[src/rtl/seq_shifter.sv]
// -----------------------------------------------------------------------------
// seq_shifter
//
// Multi-cycle shifter that moves one bit per clock. An accepted start captures
// the operand, the shift amount and the operation. The block then steps the
// working register once per cycle until the shift amount is used up, and
// pulses done for a single cycle.
//
// Ports
//   clk      : rising-edge clock
//   rst_n    : asynchronous active-low reset
//   start    : request pulse, only looked at while idle
//   data_in  : operand, captured on an accepted start
//   shamt    : shift amount, captured on an accepted start
//   op       : 00 SLL, 01 SRL, 10 SRA, 11 ROR, captured on an accepted start
//   result   : working register (registered)
//   cout     : last bit shifted or rotated out (registered)
//   busy     : high while shifting
//   done     : one-cycle pulse when result/cout hold the final value
// -----------------------------------------------------------------------------
module seq_shifter #(
    parameter int WIDTH = 8
) (
    input  logic                     clk,
    input  logic                     rst_n,
    input  logic                     start,
    input  logic [WIDTH-1:0]         data_in,
    input  logic [$clog2(WIDTH)-1:0] shamt,
    input  logic [1:0]               op,
    output logic [WIDTH-1:0]         result,
    output logic                     cout,
    output logic                     busy,
    output logic                     done
);

    localparam int            SW       = $clog2(WIDTH);
    localparam logic [SW-1:0] CNT_ZERO = '0;
    localparam logic [SW-1:0] CNT_ONE  = SW'(1);

    localparam logic [1:0] OP_SLL = 2'b00;
    localparam logic [1:0] OP_SRL = 2'b01;
    localparam logic [1:0] OP_SRA = 2'b10;
    localparam logic [1:0] OP_ROR = 2'b11;

    typedef enum logic [1:0] {
        IDLE  = 2'd0,
        SHIFT = 2'd1,
        DONE  = 2'd2
    } state_t;

    state_t            state_q, state_d;
    logic [WIDTH-1:0]  work_q, work_d;
    logic [SW-1:0]     cnt_q, cnt_d;
    logic [1:0]        op_q, op_d;
    logic              cout_q, cout_d;
    logic              busy_q, busy_d;
    logic              done_q, done_d;
    logic              arm_q, arm_d;
    logic              accept;

    // arm_q stays low for the first edge after reset is released, so a start
    // that happens to be high on the edge coincident with release is ignored.
    assign accept = (state_q == IDLE) && start && arm_q;

    // State register and all output/datapath flops.
    always_ff @(posedge clk or negedge rst_n) begin
        if (!rst_n) begin
            state_q <= IDLE;
            work_q  <= '0;
            cnt_q   <= '0;
            op_q    <= OP_SLL;
            cout_q  <= 1'b0;
            busy_q  <= 1'b0;
            done_q  <= 1'b0;
            arm_q   <= 1'b0;
        end else begin
            state_q <= state_d;
            work_q  <= work_d;
            cnt_q   <= cnt_d;
            op_q    <= op_d;
            cout_q  <= cout_d;
            busy_q  <= busy_d;
            done_q  <= done_d;
            arm_q   <= arm_d;
        end
    end

    // Next-state logic. The counter is at least one whenever SHIFT is entered,
    // so leaving on a count of one means the last step happens on this edge.
    always_comb begin
        state_d = state_q;
        case (state_q)
            IDLE: begin
                if (accept) begin
                    state_d = (shamt != CNT_ZERO) ? SHIFT : DONE;
                end
            end
            SHIFT: begin
                if (cnt_q == CNT_ONE) begin
                    state_d = DONE;
                end
            end
            DONE:    state_d = IDLE;
            default: state_d = IDLE;
        endcase
    end

    // Datapath and output logic. busy/done are registered copies of the next
    // state, so they line up with the state register and never overlap.
    always_comb begin
        work_d = work_q;
        cnt_d  = cnt_q;
        op_d   = op_q;
        cout_d = cout_q;
        arm_d  = 1'b1;
        busy_d = (state_d == SHIFT);
        done_d = (state_d == DONE);

        if (accept) begin
            work_d = data_in;
            cnt_d  = shamt;
            op_d   = op;
            cout_d = 1'b0;
        end else if (state_q == SHIFT) begin
            cnt_d = cnt_q - CNT_ONE;
            case (op_q)
                OP_SLL: begin
                    cout_d = work_q[WIDTH-1];
                    work_d = {work_q[WIDTH-2:0], 1'b0};
                end
                OP_SRL: begin
                    cout_d = work_q[0];
                    work_d = {1'b0, work_q[WIDTH-1:1]};
                end
                OP_SRA: begin
                    cout_d = work_q[0];
                    work_d = {work_q[WIDTH-1], work_q[WIDTH-1:1]};
                end
                OP_ROR: begin
                    cout_d = work_q[0];
                    work_d = {work_q[0], work_q[WIDTH-1:1]};
                end
                default: begin
                    cout_d = cout_q;
                    work_d = work_q;
                end
            endcase
        end
    end

    assign result = work_q;
    assign cout   = cout_q;
    assign busy   = busy_q;
    assign done   = done_q;

endmodule

[config.mk]
export PLATFORM = asap7
export DESIGN_NAME = seq_shifter
export DESIGN_NICKNAME = d
export VERILOG_FILES = /design/src/rtl/seq_shifter.sv
export SDC_FILE = /design/constraint.sdc
export NUM_CORES = 1
export LEC_CHECK = 0
export ABC_AREA = 1
export BUFFER_PORTS_ARGS = -buffer_cell BUFx2_ASAP7_75t_R
export CORE_MARGIN = 1.2
export CORE_UTILIZATION = 54
export CORNER = BC
export CTS_CLUSTER_SIZE = 30
export DETAILED_ROUTE_END_ITERATION = 10
export PLACE_DENSITY_LB_ADDON = 0.1
export SLEW_MARGIN = 15
export SYNTH_ARGS = -nofsm -noshare
export SYNTH_HDL_FRONTEND = slang
export SYNTH_SLANG_ARGS = --single-unit
[constraint.sdc]
# times in ps, capacitances in fF
create_clock -name clk -period 280 [get_ports clk]
set_clock_uncertainty 15 [all_clocks]
set_input_delay 14 -clock clk [delete_from_list [all_inputs] [get_ports clk]]
set_output_delay 14 -clock clk [all_outputs]
set_load 0.5 [all_outputs]
==> run metrics, run 1 <==
Slew HR 0.709; PnR worst setup slack between 70 and 80 ps; post-DR vias/cell ~5.6; layout cell share with drive strength beyond 1 0.386; area grow syn2layout 33.1%; PD cells ~27000 nW/um^2; Sw Share 0.484; Die Width 8.04 um; Synth area leader DFFASRHQNx1; fraction of registers with async set/reset 1.00; first-pass GRT wire length about 590 um; DRT M2 WL ~120 um; cell-by-cell trace of the critical path INVx2 > NAND2x2 > AOI21x1 > INVx2 > NAND2x1 > NAND3x1; Syn Area/Cell roughly 0.14 um^2; DRT iter0 DRCs 28; root buffer cell BUFx2; max frequency 4850 MHz; Power Internal about 0.32 mW; H-Tree Depth 1; post-synthesis compound-gate area fraction 0.241; RSZ-0062 raised after global routing false; cell area after synthesis between 15 and 20 um^2; overall routing resource usage 0.0695; Pre-antenna DRT Iters 2; M3 Routed Length between 150 and 200 um; Yosys warnings 1; Hold Vio Cnt, Final 0; routability cong. around 0.47; slowest stage delay, CP roughly 50 ps; crit start category flip-flop; Critical-path top delay cell DFFASRHQNx1; max-cap violations 0; FILL cells 151; most frequent CP cell INVx2; CP max FO 11; Yosys cell types 27; die area ~65 um^2; DRC 0; Bufs on Longest Clock Path 2; most area-consuming cells after synthesis DFFASRHQNx1 (37%), OAI21x1 (9.5%), NAND2x1 (7.6%); CP Data Required Time 285 ps; Core Area around 30 um^2; # IOs 27; outcome complete, no violations; fin crit share 0.737; Hold Crit Class in2reg; input/output buffers 26; Worst Tran Pin Value about 93 ps; Net Switching around 0.30 mW; largest family of logic cells by synthesized area simple AND/OR/NAND/NOR gates; clock share of power 0.077; CTS Buf Count 3; vias post-DR 1327; HPWL Detailed between 200 and 300 um; Die Span Y between 8 and 9 um; GRT overflow 0; # Post-CTS Setup Buffers 0; Starting Density 0.573; Adder-Cell Fraction of Synth Area 0; largest net degree at the start of global routing 18; clk slew on worst S/H paths about 22 ps; synthesized instance count 125; flops & latches, synth 17; Ant. Diodes 0; final slew viol count 0; per-cell routed wire length between 1 and 1.5 um; row count 20; Simple-Gate Fraction of Synth Area 0.275; Tmin final 206 ps; Worst setup EP type flip-flop; Setup CP Type reg2reg; top-area cell type share of the netlist area 0.375; DRT Wirelength about 350 um; worst-skew pair later-pin latency 33 ps; Most used DFF post-synth DFFASRHQNx1; WL M4 33 um; Reg power frac 0.322; antenna viol nets, final 0; Final setup viols 0; combinational share of power 0.601; register area share after synthesis 0.375; TritonCTS clock tree built; peak supply drop 13.4 mV; fin nets approximately 210; pre-CTS setup slack approximately 77 ps; CP arrival about 210 ps; clk sinks 17; setup_tns 0 ps; XOR/XNOR share of the synthesized area 0.00932; vias in the first global route 1351; Lkg Pwr about 10 nW
==> power groups by stage <==
stage	logic, mW	registers, mW	clock network (mW)
finish	0.375	0.201	0.0478
global route	0.396	0.204	0.0507
CTS	0.376	0.201	0.0487
detailed placement	0.360	0.203	0
global placement	0.354	0.202	0
floorplan	0.332	0.186	0
==> per-layer routing <==
| layer | up-vias | share of wire | track usage |
|---|---|---|---|
| M3 | 84 | 0.51 | 0.148 |
| M5 | 0 | 0.065 | 0.0330 |
| M6 | 0 | 0 | 0 |
| M4 | 18 | 0.094 | 0.0198 |
| M1 | 520 | - | - |
| M2 | 705 | 0.33 | 0.137 |
| M7 | - | 0 | 0 |
==> what timing repair did <==
action,in CTS,in global routing
resized for setup,0,0
hold buffers,30,0
hold endpoints to repair,32,0
==> flip-flops by register name, summed over array words and instances, names as in the netlist <==
register  flops
arm_q         1
state_q       1
op_q          2
done          1
cout          1
cnt_q         3
result        8
==> cell usage in the layout, fill, tap and decap left out, types with 2 or more instances in the layout <==
cell	netlist	layout
AND2x2	3	3
AND3x1	2	2
AO21x1	3	3
AOI211x1	5	5
AOI21x1	6	6
BUFx2	0	60
DFFASRHQNx1	17	17
INVx1	18	18
INVx2	4	4
NAND2x1	15	15
NAND2x2	3	3
NAND3x1	3	3
NOR2x1	14	14
NOR3x1	2	2
OAI21x1	14	14
OAI22x1	2	2
TIEHIx1	1	18
==> kinds of logic after synthesis <==
kind of cell | count (synthesis)
AO/OA/AOI/OAI | 33
AND/OR/NAND/NOR | 45
XOR/XNOR | 1
other | 1
flip-flops | 17
buffers and inverters | 28
==> final timing paths <==
path	slack, ps	depth (start not counted)	endpoint	startpoint
hold / removal	2	5	cnt_q[1]$_DFFE_PN0P_	shamt[1]
max in group asynchronous	233	4	cnt_q[0]$_DFFE_PN0P_	rst_n
setup / recovery	74	6	result[1]$_DFFE_PN0P_	arm_q$_DFF_PN0_
setup reg to reg	74	6	result[1]$_DFFE_PN0P_	arm_q$_DFF_PN0_
min in group asynchronous	4	4	result[5]$_DFFE_PN0P_	rst_n
hold reg to reg	25	1	cout$_DFFE_PN0P_	cout$_DFFE_PN0P_
==> layout make-up <==
class	instances	area (um^2)	share of cell area
multi-input cells	79	9.04	0.395
flip-flops and latches	17	6.44	0.281
repair buffers	56	4.08	0.178
well taps	40	1.17	0.0509
inverters	23	1.09	0.0477
tie cells	18	0.787	0.0344
clock buffers	4	0.292	0.0127
==> synth_stat cells, types with 2 or more instances <==
cell          n
AND2x2        3
AND3x1        2
AO21x1        3
AOI211x1      5
AOI21x1       6
BUFx4f        3
DFFASRHQNx1  17
INVx1        18
INVx2         4
NAND2x1      15
NAND2x2       3
NAND3x1       3
NOR2x1       14
NOR3x1        2
OAI21x1      14
OAI22x1       2
==> critical path: cells and delay by family (launching register included) <==
| kind | cells | cell delay, ps |
|---|---|---|
| DFF | 1 | 50 |
| AOI/OAI and AO/OA | 1 | 38 |
| buffers and inverters | 2 | 45 |
| and+or+nand+nor | 3 | 42 |
==> per-stage QoR <==
step	hold WS, ps	power [mW]	utilization	std cells	instance area (um^2)
3_5_place_dp	6.62	0.563	0.680	203	20.4
4_1_cts	0.947	0.625	0.763	237	22.9
2_1_floorplan	-17.9	0.518	-	142	17.9
3_3_place_gp	6.39	0.556	0.680	203	20.4
5_1_grt	2.37	0.651	0.763	237	22.9
6_report	2.42	0.623	0.763	237	22.9
(Power assumes the default switching activity.)
==> run 2: changes to the inputs <==
Clock period 280 ps to 190 ps, I/O delays scaled along.
==> run metrics, run 2 (synthesized netlist as in run 1, its figures left out) <==
outcome complete, no violations (unchanged); Bufs on Longest Clock Path 2 (unchanged); area grow syn2layout 43.6% (was 33.1%); Starting Density 0.573 (unchanged); Reg2Reg Depth 7 (was 6); reg-to-reg slack, setup 4 ps (was 74 ps); HPWL Detailed 259 um (was 256 um); Setup CP Type reg2reg (unchanged); commonest non-fill, non-tap cell in the layout BUFx2 (unchanged); CTS Buf Count 3 (unchanged); max reg flops 8 (unchanged); FILL cells 136 (was 151); most frequent cells in the layout BUFx2 (73), INVx1 (18), TIEHIx1 (18) (was BUFx2 (60), INVx1 (18), TIEHIx1 (18)); row count 20 (unchanged); die area 64.7 um^2 (unchanged); CP arrival 193 ps (was 211 ps); final slew viol count 0 (unchanged); clk slew on worst S/H paths 25 ps (was 22 ps); clk sinks 17 (unchanged); Lkg Pwr 11.7 nW (was 10.3 nW); Top Usage Layer GRT M2 (was M3); peak supply drop 25.6 mV (was 13.4 mV); worst-skew pair later-pin latency 34 ps (was 33 ps); PD cells 40700 nW/um^2 (was 27200 nW/um^2); max frequency 5380 MHz (was 4850 MHz); DRT Wirelength 368 um (was 352 um); CP max FO 5 (was 11); Slew HR 0.824 (was 0.709); max-cap violations 0 (unchanged); Hold Vio Cnt, Final 0 (unchanged); Critical-path top delay cell DFFASRHQNx1 (unchanged); Tmin final 186 ps (was 206 ps); most frequent CP cell AOI21x1 (was INVx2); largest net degree at the start of global routing 18 (unchanged); fin crit share 0.978 (was 0.737); cell-by-cell trace of the critical path INVx2 > NAND2x2 > AOI21x1 > BUFx3 > AND2x2 > AOI21x1 > BUFx2 (was INVx2 > NAND2x2 > AOI21x1 > INVx2 > NAND2x1 > NAND3x1); vias post-DR 1427 (was 1327); Pre-antenna DRT Iters 2 (unchanged); CP Data Required Time 197 ps (was 285 ps); root buffer cell BUFx2 (unchanged); Core Area 30.0 um^2 (unchanged); DRT iter0 DRCs 10 (was 28); Die Width 8.04 um (unchanged); input/output buffers 26 (unchanged); Final setup viols 0 (unchanged); hold slack 2.59 ps (was 2.42 ps); # IOs 27 (unchanged); utilization after layout 0.822 (was 0.763); Top delay family on crit path flip-flops (unchanged); crit start category flip-flop (unchanged); layout cell share with drive strength beyond 1 0.447 (was 0.386); hold path cells 6 (was 5); DRC 0 (unchanged); Ant. Diodes 0 (unchanged); TritonCTS clock tree built (unchanged); antenna viol nets, final 0 (unchanged); per-cell routed wire length 1.42 um (was 1.49 um); Die Span Y 8.04 um (unchanged); M4 Track Usage GR 0.0223 (was 0.0198); first-pass GRT wire length 638 um (was 585 um); routability cong. 0.471 (was 0.470); Worst Tran Pin Value 56.4 ps (was 93.3 ps); post-DR vias/cell 5.51 (was 5.60); vias in the first global route 1453 (was 1351); Worst setup EP type flip-flop (unchanged); grt M3 use 0.151 (was 0.148); H-Tree Depth 1 (unchanged); fin nets 236 (was 214); CP Buf/Inv Count 3 (was 2); overall routing resource usage 0.0729 (was 0.0695); GRT overflow 0 (unchanged); GR Util M2 0.158 (was 0.137); PostCTS Resize Cnt 0 (unchanged); Worst path depth 7 (was 6); slowest stage delay, CP 49 ps (was 50 ps); Hold Crit Class in2reg (unchanged)
-- run 2: worst reg2reg max path, delay by kind of cell, from the launching register on --
kind,cells,stage delay (ps)
compound gates,2,27
simple gates,2,34
buf+inv,3,49
flops,1,49
-- run 2: area by class of cell --
type | instances | area, um^2 | share of cell area
clock buffers | 3 | 0.219 | 0.00885
clock inverters | 1 | 0.0875 | 0.00354
inverters | 23 | 1.09 | 0.0443
multi-input cells | 79 | 9.04 | 0.366
flip-flops and latches | 17 | 6.44 | 0.261
well taps | 40 | 1.17 | 0.0472
tie cells | 18 | 0.787 | 0.0319
repair buffers | 78 | 5.86 | 0.237
-- run 2: path summary, 6_finish.rpt --
path                                       start                    end
worst max register to register   arm_q$_DFF_PN0_  result[7]$_DFFE_PN0P_
worst max-delay path             arm_q$_DFF_PN0_  result[7]$_DFFE_PN0P_
min in group asynchronous                  rst_n        arm_q$_DFF_PN0_
max in group asynchronous                  rst_n   cnt_q[0]$_DFFE_PN0P_
worst min-delay path                    shamt[1]         done$_DFF_PN0_
worst min register to register  cout$_DFFE_PN0P_       cout$_DFFE_PN0P_
-- run 2: report_power, final --
| group | internal (mW) | total (mW) | switching [mW] |
|---|---|---|---|
| Sequential | 0.216 | 0.283 | 0.0671 |
| Combinational | 0.290 | 0.648 | 0.358 |
| Clock | 0.0249 | 0.0731 | 0.0482 |
| Total | 0.531 | 1.00 | 0.473 |
-- run 2: what timing repair did --
item / in CTS / in global routing
endpoints found under the setup margin: 0 / 2
setup buffers: 0 / 2
hold buffers: 44 / 0
hold endpoints to repair: 32 / 0
-- run 2: layer usage --
| layer | wire length [um] | vias to the layer above |
|---|---|---|
| M1 | - | 564 |
| M2 | 126 | 765 |
| M3 | 188 | 80 |
| M4 | 36 | 18 |
| M5 | 15 | 0 |
| M6 | 0 | 0 |
| M7 | 0 | - |
-- run 2: through the flow --
step                setup TNS [ps]  power (mW)  area (um^2)  cells  setup slack [ps]
floorplan                        0       0.763         17.9    142              23.7
global placement                 0       0.854         21.0    209              23.6
detailed placement               0       0.861         21.0    209              21.4
CTS                              0       0.997         24.5    257              3.18
global route                 -1.80        1.05         24.7    259             -1.31
finish                           0        1.00         24.7    259              4.17
==> run 3: changes to the inputs <==
Settings changed: PLACE_DENSITY set to 0.85, PLACE_DENSITY_LB_ADDON 0.1 to not set.
==> run metrics, run 3 (synthesized netlist as in run 1, its figures left out) <==
outcome complete, no violations (unchanged); Critical-path top delay cell DFFASRHQNx1 (unchanged); CTS Buf Count 3 (unchanged); PostCTS Resize Cnt 0 (unchanged); Bufs on Longest Clock Path 2 (unchanged); commonest non-fill, non-tap cell in the layout BUFx2 (unchanged); hold slack 0.631 ps (was 2.59 ps); DRC 0 (unchanged); input/output buffers 26 (unchanged); Core Area 30.0 um^2 (unchanged); area grow syn2layout 40.4% (was 43.6%); Setup CP Type reg2reg (unchanged); H-Tree Depth 1 (unchanged); slowest stage delay, CP 49 ps (about the same); vias in the first global route 1395 (was 1453); Final Non-Filler Cells 252 (was 259); fin crit share 0.965 (was 0.978); largest net degree at the start of global routing 18 (unchanged); max reg flops 8 (unchanged); TritonCTS clock tree built (unchanged); cell-by-cell trace of the critical path INVx2 > NAND2x2 > NOR2x2 > INVx2 > OAI21x1 > BUFx2 > OAI21x1 (was INVx2 > NAND2x2 > AOI21x1 > BUFx3 > AND2x2 > AOI21x1 > BUFx2); most frequent cells in the layout BUFx2 (68), INVx1 (18), TIEHIx1 (18) (was BUFx2 (73), INVx1 (18), TIEHIx1 (18)); peak supply drop 26.7 mV (was 25.6 mV); Die Width 8.04 um (unchanged); Tmin final 183 ps (was 186 ps); max-cap violations 0 (unchanged); FILL cells 133 (was 136); first-pass GRT wire length 638 um (unchanged); post-DR vias/cell 5.71 (was 5.51); worst-skew pair later-pin latency 33 ps (was 34 ps); crit start category flip-flop (unchanged); Slew HR 0.818 (was 0.824); Pre-antenna DRT Iters 4 (was 2); Worst setup EP type flip-flop (unchanged); CP arrival 189 ps (was 193 ps); root buffer cell BUFx2 (unchanged); Hold Vio Cnt, Final 0 (unchanged); utilization after layout 0.804 (was 0.822); die area 64.7 um^2 (unchanged); M3 Routed Length 192 um (was 188 um); row count 20 (unchanged); placed insts 208 (was 209); Die Span Y 8.04 um (unchanged); WL M4 31 um (was 36 um); Lkg Pwr 11.3 nW (was 11.7 nW); DRT iter0 DRCs 25 (was 10); routability cong. 0.484 (was 0.471); GRT overflow 0 (unchanged); CP Data Required Time 195 ps (was 197 ps); final slew viol count 0 (unchanged); Hold Crit Class in2reg (unchanged); DRT M2 WL 127 um (was 126 um); setup_tns 0 ps (unchanged); vias post-DR 1440 (was 1427); reg-to-reg slack, setup 7 ps (was 4 ps); per-cell routed wire length 1.47 um (was 1.42 um); placed instance area 20.9 um^2 (was 21.0 um^2); clk sinks 17 (unchanged); Final setup viols 0 (unchanged); Worst Tran Pin Value 58.4 ps (was 56.4 ps); fin area 24.2 um^2 (was 24.7 um^2); Starting Density 0.573 (unchanged); overall routing resource usage 0.0735 (was 0.0729); PD cells 40900 nW/um^2 (was 40700 nW/um^2); clk slew on worst S/H paths 21 ps (was 25 ps); CP max FO 8 (was 5); fin nets 229 (was 236); FF/Latch Area 6.44 um^2 (unchanged); DRT Wirelength 370 um (was 368 um); antenna viol nets, final 0 (unchanged); # IOs 27 (unchanged); RSZ-0062 raised after global routing false; layout cell share with drive strength beyond 1 0.429 (was 0.447); Ant. Diodes 0 (unchanged); max frequency 5450 MHz (was 5380 MHz); area occupied by multi-input gates 9.04 um^2 (unchanged); HPWL Detailed 260 um (was 259 um)
-- run 3: cell types whose count changed in the layout (fill, tap and decap cells not counted) --
cell,change
BUFx3,-1
BUFx2,-5
INVx4,-1
-- run 3: per-layer routing --
layer	track usage	share of wire	vias to the layer above
M7	0	0	-
M6	0	0	0
M5	0.0254	0.046	0
M4	0.0223	0.084	19
M3	0.153	0.52	86
M2	0.157	0.34	785
M1	-	-	550
-- run 3: area by class of cell --
cell class | instances | share of cell area
clock buffer | 4 | 0.0121
multi-input combinational | 79 | 0.374
sequential | 17 | 0.267
tap | 40 | 0.0483
tie | 18 | 0.0326
timing repair buffer | 71 | 0.221
inverter | 23 | 0.0453
-- run 3: worst max-delay path, delay by kind of cell (launching register included) --
kind / cells / cell delay [ps]
flops: 1 / 49
buf+inv: 3 / 47
simple gates: 2 / 38
compound gates: 2 / 19
-- run 3: final timing paths --
path | start | to | depth (start not counted)
setup / recovery | arm_q$_DFF_PN0_ | result[3]$_DFFE_PN0P_ | 7
hold / removal | start | result[7]$_DFFE_PN0P_ | 5
setup reg to reg | arm_q$_DFF_PN0_ | result[3]$_DFFE_PN0P_ | 7
hold reg to reg | cout$_DFFE_PN0P_ | cout$_DFFE_PN0P_ | 1
max in group asynchronous | rst_n | result[7]$_DFFE_PN0P_ | 4
min in group asynchronous | rst_n | result[2]$_DFFE_PN0P_ | 4
-- run 3: what timing repair did --
item                       in CTS  in global routing
setup endpoints to repair       0                  4
hold buffers                   38                  0
hold endpoints to repair       32                  0
setup buffers                   0                  2
-- run 3: report_power, final --
group,switching [mW],internal (mW),leakage [nW]
clock,0.0422,0.0282,0.174
combinational,0.357,0.282,9.17
sequential,0.0639,0.216,1.94
total,0.463,0.526,11.3
-- run 3: per-stage QoR --
stage / setup slack [ps] / total power, mW
2_1_floorplan: 23.7 / 0.763
3_3_place_gp: 20.1 / 0.849
3_5_place_dp: 18.4 / 0.858
4_1_cts: 5.23 / 0.974
5_1_grt: 0.157 / 1.03
6_report: 6.67 / 0.989
